### config.mk
export PLATFORM = ihp-sg13g2
export DESIGN_NAME = lsu_mem_initiator
export DESIGN_NICKNAME = d
export VERILOG_FILES = /design/src/rtl/lsu_pkg.sv /design/src/rtl/lsu_lane_align.sv /design/src/rtl/lsu_mem_initiator.sv
export SDC_FILE = /design/constraint.sdc
export NUM_CORES = 1
export LEC_CHECK = 0
export BUFFER_PORTS_ARGS = -buffer_cell sg13g2_buf_4
export CAP_MARGIN = 20
export CORE_MARGIN = 20
export CORE_UTILIZATION = 60
export DETAILED_ROUTE_END_ITERATION = 8
export PLACE_DENSITY_LB_ADDON = 0.15
export SLEW_MARGIN = 20
export SYNTH_ARGS = -nofsm -noshare
export SYNTH_HDL_FRONTEND = slang
export SYNTH_HIERARCHICAL = 1
export SYNTH_SLANG_ARGS = --single-unit
### constraint.sdc
create_clock -name clk -period 5.9 [get_ports clk]
set_clock_uncertainty 0.15 [all_clocks]
set_input_delay 1.18 -clock clk [delete_from_list [all_inputs] [get_ports clk]]
set_output_delay 1.18 -clock clk [all_outputs]
set_load 0.01 [all_outputs]
### src/rtl/lsu_pkg.sv
// Shared types, funct3 codes and request error checks for the load/store initiator.
package lsu_pkg;

    localparam logic [2:0] F3_B  = 3'b000;
    localparam logic [2:0] F3_H  = 3'b001;
    localparam logic [2:0] F3_W  = 3'b010;
    localparam logic [2:0] F3_BU = 3'b100;
    localparam logic [2:0] F3_HU = 3'b101;

    typedef enum logic [1:0] {
        IDLE,
        ACCESS,
        WRITE,
        RESP
    } lsu_state_t;

    function automatic logic lsu_req_err(
        input logic        we,
        input logic [2:0]  funct3,
        input logic [31:0] addr,
        input logic [31:0] mem_words,
        input logic        trap_misalign
    );
        logic illegal;
        logic misaligned;
        logic out_of_range;
        if (we) begin
            illegal = !(funct3 == F3_B || funct3 == F3_H || funct3 == F3_W);
        end else begin
            illegal = !(funct3 == F3_B || funct3 == F3_H || funct3 == F3_W ||
                        funct3 == F3_BU || funct3 == F3_HU);
        end
        misaligned   = ((funct3 == F3_H || funct3 == F3_HU) && addr[0]) ||
                       (funct3 == F3_W && addr[1:0] != 2'b00);
        out_of_range = {2'b00, addr[31:2]} >= mem_words;
        return illegal | out_of_range | (trap_misalign & misaligned);
    endfunction

    // Non-trapping builds silently drop the low offset bits a wider access cannot use.
    function automatic logic [1:0] lsu_align_offset(
        input logic [2:0] funct3,
        input logic [1:0] addr_lo
    );
        case (funct3)
            F3_H, F3_HU: return {addr_lo[1], 1'b0};
            F3_W:        return 2'b00;
            default:     return addr_lo;
        endcase
    endfunction

endpackage

### src/rtl/lsu_lane_align.sv
// Little-endian lane extraction/extension for loads and lane merge for sub-word stores.
module lsu_lane_align
    import lsu_pkg::*;
(
    input  logic [31:0] word,
    input  logic [1:0]  offset,
    input  logic [2:0]  funct3,
    input  logic [31:0] wdata,
    output logic [31:0] load_val,
    output logic [31:0] store_word
);

    logic [7:0]  byte_sel;
    logic [15:0] half_sel;

    always_comb begin
        byte_sel = word[{offset, 3'b000} +: 8];
        half_sel = word[{offset[1], 4'b0000} +: 16];

        load_val = '0;
        case (funct3)
            F3_B:    load_val = {{24{byte_sel[7]}}, byte_sel};
            F3_H:    load_val = {{16{half_sel[15]}}, half_sel};
            F3_W:    load_val = word;
            F3_BU:   load_val = {24'h000000, byte_sel};
            F3_HU:   load_val = {16'h0000, half_sel};
            default: load_val = '0;
        endcase

        store_word = word;
        case (funct3)
            F3_B:    store_word[{offset, 3'b000} +: 8]     = wdata[7:0];
            F3_H:    store_word[{offset[1], 4'b0000} +: 16] = wdata[15:0];
            F3_W:    store_word = wdata;
            default: store_word = word;
        endcase
    end

endmodule

### src/rtl/lsu_mem_initiator.sv
// MEM-stage load/store initiator driving a word-indexed async-read memory port.
// Optional macro LSU_MISALIGN_TRAP_EN: misaligned accesses report resp_err instead of aligning.
module lsu_mem_initiator
    import lsu_pkg::*;
#(
    parameter int unsigned MEM_WORDS = 65536
) (
    input  logic        clk,
    input  logic        rst,
    input  logic        req_valid,
    output logic        req_ready,
    input  logic        req_we,
    input  logic [2:0]  req_funct3,
    input  logic [31:0] req_addr,
    input  logic [31:0] req_wdata,
    output logic        resp_valid,
    output logic [31:0] resp_rdata,
    output logic        resp_err,
    output logic [31:0] mem_a,
    output logic        mem_we,
    output logic [31:0] mem_wd,
    input  logic [31:0] mem_rd
);

`ifdef LSU_MISALIGN_TRAP_EN
    localparam logic TRAP_MISALIGN = 1'b1;
`else
    localparam logic TRAP_MISALIGN = 1'b0;
`endif

    lsu_state_t  state_q, state_d;
    logic        we_q;
    logic [2:0]  f3_q;
    logic [31:0] addr_q;
    logic [31:0] wdata_q;
    logic [31:0] result_q;
    logic [31:0] merge_q;
    logic        err_q;

    logic        access_err;
    logic [1:0]  offset;
    logic [31:0] lane_word;
    logic [31:0] load_val;
    logic [31:0] store_word;
    logic        we_raw;
    logic [31:0] wd_raw;

    assign access_err = lsu_req_err(we_q, f3_q, addr_q, 32'(MEM_WORDS), TRAP_MISALIGN);
    assign offset     = lsu_align_offset(f3_q, addr_q[1:0]);
    // Loads extract from the live read; sub-word stores merge into the word captured in ACCESS.
    assign lane_word  = (state_q == WRITE) ? merge_q : mem_rd;

    lsu_lane_align u_align (
        .word       (lane_word),
        .offset     (offset),
        .funct3     (f3_q),
        .wdata      (wdata_q),
        .load_val   (load_val),
        .store_word (store_word)
    );

    always_ff @(posedge clk) begin
        if (rst) begin
            state_q <= IDLE;
        end else begin
            state_q <= state_d;
        end
    end

    always_comb begin
        state_d    = state_q;
        req_ready  = 1'b0;
        resp_valid = 1'b0;
        mem_a      = '0;
        we_raw     = 1'b0;
        wd_raw     = '0;
        case (state_q)
            IDLE: begin
                req_ready = 1'b1;
                if (req_valid) begin
                    state_d = ACCESS;
                end
            end
            ACCESS: begin
                mem_a = {2'b00, addr_q[31:2]};
                if (access_err || !we_q) begin
                    state_d = RESP;
                end else if (f3_q == F3_W) begin
                    we_raw  = 1'b1;
                    wd_raw  = wdata_q;
                    state_d = RESP;
                end else begin
                    state_d = WRITE;
                end
            end
            WRITE: begin
                mem_a   = {2'b00, addr_q[31:2]};
                we_raw  = 1'b1;
                wd_raw  = store_word;
                state_d = RESP;
            end
            RESP: begin
                resp_valid = 1'b1;
                state_d    = IDLE;
            end
            default: state_d = IDLE;
        endcase
    end

    // Reset gates the write combinationally so a reset landing on WRITE leaves memory intact.
    assign mem_we = we_raw & ~rst;
    assign mem_wd = mem_we ? wd_raw : '0;

    always_ff @(posedge clk) begin
        if (rst) begin
            we_q     <= 1'b0;
            f3_q     <= '0;
            addr_q   <= '0;
            wdata_q  <= '0;
            result_q <= '0;
            merge_q  <= '0;
            err_q    <= 1'b0;
        end else begin
            if (state_q == IDLE && req_valid) begin
                we_q    <= req_we;
                f3_q    <= req_funct3;
                addr_q  <= req_addr;
                wdata_q <= req_wdata;
            end
            if (state_q == ACCESS) begin
                err_q    <= access_err;
                result_q <= (!access_err && !we_q) ? load_val : '0;
                if (!access_err && we_q && f3_q != F3_W) begin
                    merge_q <= mem_rd;
                end
            end
        end
    end

    assign resp_rdata = result_q;
    assign resp_err   = err_q;

endmodule

# Yosys cells after proc, flatten, opt, wreduce, memory -nomap -nowiden
# Cells that the tools add are included.
dict set report op_classes {
  mul 0
  magnitude_cmp 1
  shifts 6
  n_reduce_logical 18
  muxes 22
  bitwise 3
  add_sub_neg 2
  n_eq_ne 9
  div 0
}
# operator count
set ops {}
lappend ops {{two-way mux 32 bit} 5}
lappend ops {{one-hot mux 32 bit (5 select lines)} 1}
lappend ops {{one-hot mux 32 bit (3 select lines)} 1}
lappend ops {{bitwise mux 32 bit} 2}
lappend ops {{one-hot mux 32 bit (2 select lines)} 1}
lappend ops {{variable shift 16 x 7 -> 32 bit, first input constant} 1}
lappend ops {{variable shift 8 x 7 -> 32 bit, first input constant} 1}
lappend ops {{variable part select 16 x 7 -> 32 bit} 1}
lappend ops {{variable part select 32 x 6 -> 16 bit} 1}
lappend ops {{variable part select 32 x 6 -> 8 bit} 1}
lappend ops {{variable part select 8 x 7 -> 32 bit} 1}
lappend ops {{>= comparator 30 x 17 -> 1 bit, second input constant} 1}
lappend ops {{two-way mux 30 bit} 1}
lappend ops {{negator 5 -> 7 bit} 2}
lappend ops {{one-hot mux 2 bit (4 select lines)} 1}
lappend ops {{two-way mux 1 bit} 7}
lappend ops {{== test 3 bit, second input constant} 2}
lappend ops {{logical OR 1 bit} 5}
lappend ops {{== test 2 bit, second input constant} 2}
lappend ops {{logical AND 1 bit} 4}
lappend ops {{zero test 1 bit} 4}
lappend ops {{one-hot mux 2 bit (2 select lines)} 1}
lappend ops {{OR reduction 2 bit} 2}
lappend ops {{== test 3 x 1 -> 1 bit, second input constant} 1}
lappend ops {{12 further kinds} 12}
dict set report word_totals {
  wordCells 69
  ramBits 0
  latchBits 0
  input_bits 103
  n_memories 0
  ff_bits 135
  rom_bits 0
  out_inout_bits 100
}

# Logic depth before layout (Yosys ltp)
# Gate-level depths: netlist (run 1).
dict set report logic_depth {
  depth_word 13
  mapped_depth 12
  ltp_nobuf 9
}

# Cells and area by module
# The synthesis (run 1) kept the hierarchy.
# mod cells_each seq_area_each_um2 instances area_per_inst_um2
set modules_own_cells {}
lappend modules_own_cells {lsu_mem_initiator 765 6613.5 1 12907.6}
lappend modules_own_cells {lsu_lane_align 230 0.0 1 2399.0}

# Least setup slack after synthesis (run 1)
# No wires, ideal clock.
dict set report synth_timing {
  path_type {input port to output port}
  from {input port rst}
  to {output port mem_we}
  arrival_time_ns 1.775
  slack_ns 2.795
  path_stages 5
  required_ns 4.570
  path_buffers 4
  cell_sequence {buf_1 > buf_1 > buf_1 > buf_1 > a21oi_1}
}
dict set report synth_between {
  elab_chain_cells 2
}
# item line
set synth_lines {}
lappend synth_lines {{start: declaration} lsu_mem_initiator.sv:9} ;# input logic rst,
lappend synth_lines {{inverter 1 bit} lsu_mem_initiator.sv:111} ;# assign mem_we = we_raw & ~rst;
lappend synth_lines {{AND 1 bit} lsu_mem_initiator.sv:111}
lappend synth_lines {{end: declaration} lsu_mem_initiator.sv:20} ;# output logic mem_we,
# No other way between the ends.

# Worst setup path after layout (run 1)
dict set report layout_timing {
  from {register state_q[1]}
  to {output port mem_wd[12]}
}
dict set report layout_between {
  elab_chain_cells 6
  word_cells_on_any_way 10
  classes_between {2 x eq/ne; 7 x mux; 1 x bitwise}
}
# item line
set layout_lines {}
lappend layout_lines {{start: declaration} lsu_mem_initiator.sv:31} ;# lsu_state_t state_q, state_d;
lappend layout_lines {{start signal: assignment} lsu_mem_initiator.sv:66} ;# state_q <= state_d;
lappend layout_lines {{== test 2 bit *} lsu_mem_initiator.sv:51} ;# assign lane_word = (state_q == WRITE) ? merge_q : mem_rd;
lappend layout_lines {{two-way mux 32 bit *} lsu_mem_initiator.sv:51}
lappend layout_lines {{via lane_word[12]} lsu_mem_initiator.sv:42} ;# logic [31:0] lane_word;
lappend layout_lines {{bitwise mux 32 bit (on tied branches)} {lsu_lane_align.sv:33, lsu_lane_align.sv:32}}
lappend layout_lines {{one-hot mux 32 bit (3 select lines) *} lsu_lane_align.sv:31} ;# case (funct3)
lappend layout_lines {{via store_word[12]} lsu_mem_initiator.sv:44} ;# logic [31:0] store_word;
lappend layout_lines {{one-hot mux 32 bit (2 select lines) *} lsu_mem_initiator.sv:77} ;# case (state_q)
lappend layout_lines {{two-way mux 32 bit *} lsu_mem_initiator.sv:112} ;# assign mem_wd = mem_we ? wd_raw : '0;
lappend layout_lines {{end: declaration} lsu_mem_initiator.sv:21} ;# output logic [31:0] mem_wd,
# The timed path passes the listed nets; every way through them passes the cells marked *.

==> results.py, run 1 <==
metrics = {
    "place": {
        "portBuffers": 200,
        "numPlacedInstances": 1339,
        "place_congestion": 0.589,
        "dp_slack_ps": 2390,
        "post-dp-hpwl_microns": 31000,
    },
    "grt": {
        "top_usage_layer": "Metal2",
        "grt_pass1_wl_microns": 58200,
        "antenna_found_initial": 0,
        "grt_overflow": 0,
        "grtUsagemetal4_pct": 0.730,
        "gr-usage-metal2_pct": 33.6,
        "track_usage_pct": 13.0,
        "grt_pass1_vias": 8117,
        "use_metal3_pct": 19.2,
        "grt_max_degree": 17,
    },
    "sta": {
        "whs_ps": 145,
        "drv_fanout": 1,
        "hold_viol": 0,
        "finalSetupTns_ps": 0,
        "setup_slack_ps": 1960,
        "max_slew_margin_pct": 84.0,
        "tightest_slew_ps": 402,
        "layout_min_cycle_time_ps": 3940,
        "setup-violations-final": 0,
        "rsz0062_at_grt": "false",
        "finalCritPeriodShare_pct": 66.8,
        "fmax_mhz": 254,
        "slew_violations": 0,
    },
    "setup_path": {
        "crit_slowest_cell": "nor2b_1",
        "crit_type": "reg2out",
        "arrival_ps": 2610,
        "regToRegSetupSlack_ps": 3280,
        "worstRegToRegCells": 11,
        "worstSetupStartpointType": "register",
        "cp_cell_sequence": "nor2b_1 -> buf_1 -> buf_1 -> buf_1 -> buf_1 -> mux2_1 -> o21ai_1 -> nand3_1 -> nand3b_1 -> o21ai_1 -> buf_4",
        "r2r_end": "resp_rdata[19]",
        "cp-end-kind": "output port",
        "path_common_cell": "buf_1",
        "path_max_fanout": 8,
        "max_stage_delay_ps": 330,
        "worstPathRequired_ps": 4570,
        "r2r-start": "state_q[1]",
    },
    "synth": {
        "syn_area_sq_mm": 0.0153,
        "ys_types": 34,
        "synth-seq-cells": 135,
        "synth_area_leader_cell": "dfrbpq_1",
        "syn_inst": 995,
        "synth_area_leaders": "dfrbpq_1, mux2_1, nand2_1, o21ai_1, a21oi_1",
        "synth_warnings": 4,
        "synth_top_flop_cell": "dfrbpq_1",
        "synth_top_cell_area_share_pct": 43.2,
        "synth.avg_cell_area_sq_um": 15.4,
        "synth-seq-area-share_pct": 43.2,
    },
    "cells_and_area": {
        "final_common_cell": "buf_4",
        "n_antenna_cell": 0,
        "utilization_pct": 83.2,
        "layout-drive-gt1-share_pct": 18.9,
        "final_cells": 1395,
        "fin_nets": 1493,
        "area_delta_synth_final_pct": 34.2,
        "final_cell_mix": "buf_4, nand2_1, dfrbpq_1, tiehi, buf_1",
    },
    "floorplanning": {
        "io_pins": 203,
        "die_x_microns": 200,
        "core-area_sq_mm": 0.0247,
        "rows": 41,
        "design.die.area_sq_mm": 0.0399,
        "die_h_microns": 200,
        "tap_cells": 0,
        "start_util_pct": 62.0,
    },
    "clock_tree": {
        "cts_made_buffers": 49,
        "cts.sinks": 135,
        "cts_setup_buffers": 0,
        "cts_resized": 0,
        "clkTransAtPathRegs_ps": 20,
        "clk_latency_ps": 370,
        "clockBufferDepth": 3,
        "cts.root.buffer_cell": "buf_8",
        "htree_levels": 5,
        "cts_hold_buf": 0,
        "cts_tree": "built",
    },
    "power_and_ir_drop": {
        "switching_share_pct": 20.3,
        "p_sw_uw": 577,
        "combPwrFrac_pct": 13.3,
        "ir_drop_uv": 3410,
        "p_seq_share_pct": 46.6,
        "p_int_uw": 2270,
        "p_leak_uw": 0.431,
        "power_density_mw_per_mm2": 139,
        "power.clock.fraction_pct": 40.1,
    },
    "run_status": {
        "failed_checks": "max-fanout violations",
        "status": "finished, violations left",
    },
    "hold_path": {
        "hold_path.class": "reg2reg",
        "whs_path_depth": 2,
        "min_from": "addr_q[13]",
        "whs_endpoint": "addr_q[13]",
    },
    "route": {
        "dr.pass1.iters": 4,
        "post_drt_wl_per_cell_microns": 27.9,
        "wl_microns": 38900,
        "drt_iter0_drc": 594,
        "via_count": 8235,
        "viasPerCell": 5.90,
        "route.detailed.drc": 0,
        "ant_nets": 0,
    },
    "run": {
        "maxCapViolCount": 0,
    },
}
## layer usage
metal	routed length, microns	up-vias
Metal5	34	-
Metal4	2290	4
Metal3	16500	302
Metal2	20000	3814
Metal1	-	4115
## through the flow
step | cell area [sq um] | power (uW)
floorplan | 16300 | 1570
global placement | 19000 | 1700
detailed placement | 19000 | 1710
CTS | 20500 | 2850
global route | 20500 | 2940
finish | 20500 | 2850
## critical path, delay by kind of cell (launching register included)
family	cells	cell delay [ps]
AO/OA/AOI/OAI	2	120
buffers and inverters	5	1060
flip-flops	1	230
multiplexers	1	250
AND/OR/NAND/NOR	3	570
## registers in the layout, summed over array words and instances, names as in the netlist
| signal | count |
|---|---|
| addr_q | 32 |
| merge_q | 32 |
| resp_rdata | 32 |
| wdata_q | 32 |
| f3_q | 3 |
| state_q | 2 |
| resp_err | 1 |
| we_q | 1 |
## worst max path at each step
stage                       endpoint  startpoint  slack [ps]  depth (start not counted)
after CTS                 mem_wd[16]  state_q[1]        1980                         11
final                     mem_wd[12]  state_q[1]        1960                         11
after detailed placement  mem_wd[14]  state_q[1]        2390                         11
after floorplan               mem_we         rst        2790                          5
after global placement    mem_wd[14]         rst        2470                          8
after global routing      mem_wd[16]  state_q[1]        1770                         11
## synth_stat cells (2+ instances only)
master    count
nand2b_1     35
nor2_2        2
buf_8        12
buf_2        12
buf_4         5
dfrbpq_1    135
nor2_1        8
a22oi_1      39
a21o_1       34
buf_1        57
inv_1        34
nand3_1      13
and3_1        3
nand2_1     161
nor4_2        4
and2_1       69
o21ai_1      85
mux2_1       88
nor3_1        2
nand3b_1     33
a21oi_1      74
or2_1        10
nor2b_2       2
mux2_2        2
nor2b_1      67
## power by group through the flow
stage | combinational [uW] | clock [uW] | sequential, uW
3_3_place_gp | 364 | 0 | 1340
2_1_floorplan | 244 | 0 | 1330
5_1_grt | 414 | 1190 | 1330
3_5_place_dp | 370 | 0 | 1340
6_report | 380 | 1140 | 1330
4_1_cts | 374 | 1150 | 1330
## cell type report
| class | count | area (sq um) |
|---|---|---|
| Clock buffer | 49 | 1500 |
| Sequential cell | 135 | 6610 |
| Fill cell | 949 | 4150 |
| Multi-Input combinational cell | 737 | 7610 |
| Timing Repair Buffer | 295 | 3590 |
| Inverter | 35 | 192 |
| Tie cell | 137 | 994 |
| Clock inverter | 7 | 38.1 |
## cell families after synthesis
group | share of synthesized area, %
compound gates | 15.1
simple gates | 23.9
mux | 10.7
flops | 43.2
other cells | 0.0948
buf+inv | 6.99
Power figures use the tool's default switching activity.
==> inputs of run 2 (changes only) <==
--- a/config.mk
+++ b/config.mk
@@ -8,7 +8,7 @@
 export BUFFER_PORTS_ARGS = -buffer_cell sg13g2_buf_4
 export CAP_MARGIN = 20
 export CORE_MARGIN = 20
-export CORE_UTILIZATION = 60
+export CORE_UTILIZATION = 51
 export DETAILED_ROUTE_END_ITERATION = 8
 export PLACE_DENSITY_LB_ADDON = 0.15
 export SLEW_MARGIN = 20
==> constraint.sdc (replaced) <==
create_clock -name clk -period 3.25 [get_ports clk]
set_clock_uncertainty 0.15 [all_clocks]
set_input_delay 0.65 -clock clk [delete_from_list [all_inputs] [get_ports clk]]
set_output_delay 0.65 -clock clk [all_outputs]
set_load 0.01 [all_outputs]
==> run 2 against run 1 <==
  * The run still ends with max-fanout violations unresolved
  * Global-route usage down 1.7 points
  * Non-clock buffer count up 8
  * Total power is 82% higher
  * Sequential share of layout area shrank 0.096 points
  * Sequential power up 81%
  * Routed wire length decreased by 1.5%
==> results.py, run 2 (synthesis results as in run 1) <==
metrics = {
    "run_status": {
        "status": "finished, violations left",
        "failed_checks": "max-fanout violations",
    },
    "floorplanning": {
        "rows": 45,
        "start_util_pct": 52.1,
        "io_pins": 203,
        "die_x_microns": 213,
        "core-area_sq_mm": 0.0294,
        "design.die.area_sq_mm": 0.0455,
        "tap_cells": 0,
        "die_h_microns": 213,
    },
    "power_and_ir_drop": {
        "p_leak_uw": 0.697,
        "power_density_mw_per_mm2": 251,
        "total_power_uw": 5180,
        "ir_drop_uv": 9100,
    },
    "route": {
        "post_drt_wl_per_cell_microns": 27.3,
        "via_count": 8016,
        "drt_iter0_drc": 475,
        "ant_nets": 0,
        "viasPerCell": 5.71,
        "wl_microns": 38300,
        "route.detailed.drc": 0,
        "dr.pass1.iters": 5,
    },
    "place": {
        "post-dp-hpwl_microns": 31100,
        "place_congestion": 0.577,
        "dp_slack_ps": 714,
        "portBuffers": 200,
        "numPlacedInstances": 1347,
    },
    "clock_tree": {
        "clkTransAtPathRegs_ps": 30,
        "cts_hold_buf": 0,
        "cts_resized": 0,
        "cts_made_buffers": 49,
        "cts.root.buffer_cell": "buf_8",
        "clk_latency_ps": 370,
        "cts.sinks": 135,
        "cts_setup_buffers": 0,
        "htree_levels": 5,
        "cts_tree": "built",
        "clockBufferDepth": 3,
    },
    "setup_path": {
        "max_stage_delay_ps": 330,
        "cp_cell_sequence": "buf_1 -> inv_1 -> nand2_1 -> and3_1 -> nor2b_1 -> o21ai_1 -> nand2b_1 -> mux2_1 -> nand3b_1 -> o21ai_1 -> buf_4",
        "worstSetupStartpointType": "register",
        "path_max_fanout": 8,
        "crit_slowest_cell": "nand2b_1",
        "path_common_cell": "o21ai_1",
        "arrival_ps": 2140,
        "crit_type": "reg2out",
        "cp-end-kind": "output port",
        "worstPathRequired_ps": 2450,
    },
    "cells_and_area": {
        "utilization_pct": 70.1,
        "final_common_cell": "buf_4",
        "area_delta_synth_final_pct": 34.6,
        "fin_nets": 1501,
        "layout-drive-gt1-share_pct": 18.9,
        "final_cell_mix": "buf_4, nand2_1, dfrbpq_1, tiehi, buf_1",
        "n_antenna_cell": 0,
        "nFillCells": 1441,
        "final_cells": 1403,
    },
    "grt": {
        "antenna_found_initial": 0,
        "top_usage_layer": "Metal2",
        "use_metal3_pct": 17.5,
        "grtUsagemetal4_pct": 0.648,
        "grt_pass1_vias": 8345,
        "grt_overflow": 0,
        "gr-usage-metal2_pct": 28.3,
        "grt_pass1_wl_microns": 58000,
        "grt_max_degree": 17,
        "track_usage_pct": 11.3,
    },
    "run": {
        "maxCapViolCount": 0,
    },
    "sta": {
        "tightest_slew_ps": 487,
        "finalSetupTns_ps": 0,
        "max_slew_margin_pct": 80.6,
        "slew_violations": 0,
        "finalCritPeriodShare_pct": 90.3,
        "fmax_mhz": 341,
        "hold_viol": 0,
        "layout_min_cycle_time_ps": 2940,
        "setup_slack_ps": 314,
        "drv_fanout": 1,
        "rsz0062_at_grt": "false",
        "setup-violations-final": 0,
    },
    "hold_path": {
        "hold_path.class": "reg2reg",
    },
}
run 2: cell count changes in the layout (fill, tap and decap cells not counted), sizes merged:
| cell | delta |
|---|---|
| buf | +8 |
run 2: final timing paths:
path	cells after the start	slack (ps)	start	to
max	11	310	f3_q[1]	mem_wd[4]
min	2	140	addr_q[6]	addr_q[6]
max reg2reg	9	1020	state_q[1]	resp_rdata[29]
min reg2reg	2	140	addr_q[6]	addr_q[6]
run 2: layout make-up:
| type | instances | area, sq um | area share [%] |
|---|---|---|---|
| clock buffer | 49 | 1500 | 7.30 |
| timing repair buffer | 303 | 3650 | 17.7 |
| clock inverter | 7 | 38.1 | 0.185 |
| tie | 137 | 994 | 4.83 |
| multi-input combinational | 737 | 7610 | 36.9 |
| inverter | 35 | 192 | 0.933 |
| sequential | 135 | 6610 | 32.1 |
run 2: power by group:
group / internal [uW] / switching (uW)
Sequential: 2360 / 51.8
Clock: 1460 / 618
Combinational: 307 / 379
run 2: stage by stage:
stage | area [sq um] | hold WS (ps)
CTS | 20600 | 147
global route | 20600 | 161
detailed placement | 19100 | 140
global placement | 19100 | 135
floorplan | 16300 | 127
finish | 20600 | 145
run 2: routing by layer:
layer   share of wire, %  vias to the layer above  wire, microns
Metal1                 -                     4134              -
Metal2                51                     3637          19600
Metal3                44                      241          16800
Metal4               5.1                        4           1950
Metal5             0.094                        -             36
run 2: worst max-delay path, delay by kind of cell (launching register included):
| kind | cells | cell delay [ps] |
|---|---|---|
| flops | 1 | 170 |
| simple gates | 5 | 780 |
| compound gates | 2 | 220 |
| buf+inv | 3 | 380 |
| mux | 1 | 210 |
==> inputs of run 3 (changes only) <==
--- a/config.mk
+++ b/config.mk
@@ -7,6 +7,7 @@
 export LEC_CHECK = 0
 export BUFFER_PORTS_ARGS = -buffer_cell sg13g2_buf_4
 export CAP_MARGIN = 20
+export CORE_ASPECT_RATIO = 1.1
 export CORE_MARGIN = 20
 export CORE_UTILIZATION = 51
 export DETAILED_ROUTE_END_ITERATION = 8
==> run 3 against run 2 <==
  * The run still ends with max-fanout violations unresolved
  * Core utilization grew 0.29 points
  * Cell count shrank 0.21%
  * Clock power is essentially flat
  * Worst setup slack lost 27 ps
  * Non-clock buffer count shrank 3
  * Critical path depth is the same
  * Die area is essentially flat
==> results.py, run 3 (synthesis results as in run 1) <==
metrics = {
    "setup_path": {
        "path_max_fanout": 8,
        "worstSetupStartpointType": "register",
        "max_stage_delay_ps": 270,
        "cp-end-kind": "output port",
        "startpoint": "f3_q[1]",
        "worstPathRequired_ps": 2450,
        "regToRegSetupSlack_ps": 820,
        "cp_cell_sequence": "buf_1 -> nand2_1 -> and2_1 -> buf_1 -> nor2b_2 -> and3_1 -> a22oi_1 -> o21ai_1 -> nand3b_1 -> o21ai_1 -> buf_4",
        "crit_type": "reg2out",
        "critical-path-top-delay-family": "simple AND/OR/NAND/NOR gates",
        "r2r_end": "resp_rdata[21]",
        "arrival_ps": 2160,
        "r2r-start": "state_q[1]",
        "crit_buf_inv": 3,
        "cp.depth": 11,
        "worstRegToRegCells": 11,
        "crit_slowest_cell": "and3_1",
    },
    "cells_and_area": {
        "final_cell_mix": "buf_4, nand2_1, dfrbpq_1, tiehi, buf_1",
        "final_cells": 1400,
        "final_common_cell": "buf_4",
        "fin_nets": 1498,
        "n_antenna_cell": 0,
        "layout-drive-gt1-share_pct": 19.2,
        "area_delta_synth_final_pct": 34.5,
        "utilization_pct": 70.4,
    },
    "clock_tree": {
        "htree_levels": 5,
        "cts_hold_buf": 0,
        "clk_latency_ps": 380,
        "cts.sinks": 135,
        "cts_resized": 0,
        "clockBufferDepth": 3,
        "cts_tree": "built",
        "cts_setup_buffers": 0,
        "cts_made_buffers": 49,
        "clkTransAtPathRegs_ps": 20,
        "cts.root.buffer_cell": "buf_8",
    },
    "power_and_ir_drop": {
        "power_density_mw_per_mm2": 252,
        "ir_drop_uv": 7270,
        "p_leak_uw": 0.688,
        "total_power_uw": 5190,
    },
    "sta": {
        "setup-violations-final": 0,
        "finalSetupTns_ps": 0,
        "rsz0062_at_grt": "false",
        "fmax_mhz": 338,
        "max_slew_margin_pct": 84.0,
        "hold_viol": 0,
        "tightest_slew_ps": 400,
        "finalCritPeriodShare_pct": 91.2,
        "layout_min_cycle_time_ps": 2960,
        "drv_fanout": 1,
        "slew_violations": 0,
    },
    "run": {
        "maxCapViolCount": 0,
    },
    "floorplanning": {
        "core-area_sq_mm": 0.0292,
        "io_pins": 203,
        "die_h_microns": 222,
        "tap_cells": 0,
        "rows": 47,
        "design.die.area_sq_mm": 0.0455,
        "start_util_pct": 52.3,
        "die_x_microns": 205,
    },
    "grt": {
        "grt_pass1_vias": 8059,
        "grt_pass1_wl_microns": 57900,
        "grt_overflow": 0,
        "antenna_found_initial": 0,
        "grt_max_degree": 17,
        "track_usage_pct": 11.4,
    },
    "place": {
        "post-dp-hpwl_microns": 31100,
        "place_congestion": 0.567,
        "portBuffers": 200,
        "numPlacedInstances": 1344,
    },
    "route": {
        "drt_iter0_drc": 502,
        "dr.pass1.iters": 5,
        "route.detailed.drc": 0,
        "wl_microns": 38700,
        "via_count": 7999,
        "viasPerCell": 5.71,
        "post_drt_wl_per_cell_microns": 27.6,
        "ant_nets": 0,
    },
    "hold_path": {
        "min_from": "addr_q[7]",
        "whs_endpoint": "addr_q[7]",
        "hold_path.class": "reg2reg",
        "whs_path_depth": 2,
    },
    "run_status": {
        "failed_checks": "max-fanout violations",
        "status": "finished, violations left",
    },
}
run 3: changes by cell type in the layout (fill, tap and decap cells not counted), sizes merged:
cell | previous run | this run
buf | 352 | 349
run 3: final cells by class:
type / instances / area (sq um)
Sequential cell: 135 / 6610
Inverter: 35 / 192
Tie cell: 137 / 994
Clock buffer: 49 / 1500
Timing Repair Buffer: 300 / 3640
Clock inverter: 7 / 38.1
Multi-Input combinational cell: 737 / 7610
Fill cell: 1422 / 8660
run 3: worst max path at each step:
stage | to
final | mem_wd[30]
after detailed placement | mem_wd[30]
after CTS | mem_wd[30]
after floorplan | mem_we
after global routing | mem_wd[30]
after global placement | mem_wd[6]
run 3: per-layer routing:
layer	track usage (%)	wire length, microns	part of all wire [%]	up-vias
Metal2	29.7	20100	52	3605
Metal4	0.167	1840	4.7	10
Metal1	-	-	-	4122
Metal5	0	67	0.17	-
Metal3	17.1	16700	43	262
run 3: through the flow:
| step | instance area (sq um) | hold WS, ps | setup slack [ps] |
|---|---|---|---|
| 3_5_place_dp | 19000 | 141 | 702 |
| 6_report | 20600 | 146 | 287 |
| 2_1_floorplan | 16300 | 127 | 1200 |
| 3_3_place_gp | 19000 | 135 | 736 |
| 5_1_grt | 20600 | 159 | 122 |
| 4_1_cts | 20600 | 147 | 305 |
run 3: power by group:
part           internal (uW)  switching, uW
clock                   1460            624
combinational            308            379
sequential              2360           50.9
run 3: worst min-delay path: cells and delay by family (launching register included):
family | cells | cell delay (ps)
AO/OA/AOI/OAI | 1 | 50
AND/OR/NAND/NOR | 1 | 40
flip-flops | 1 | 170
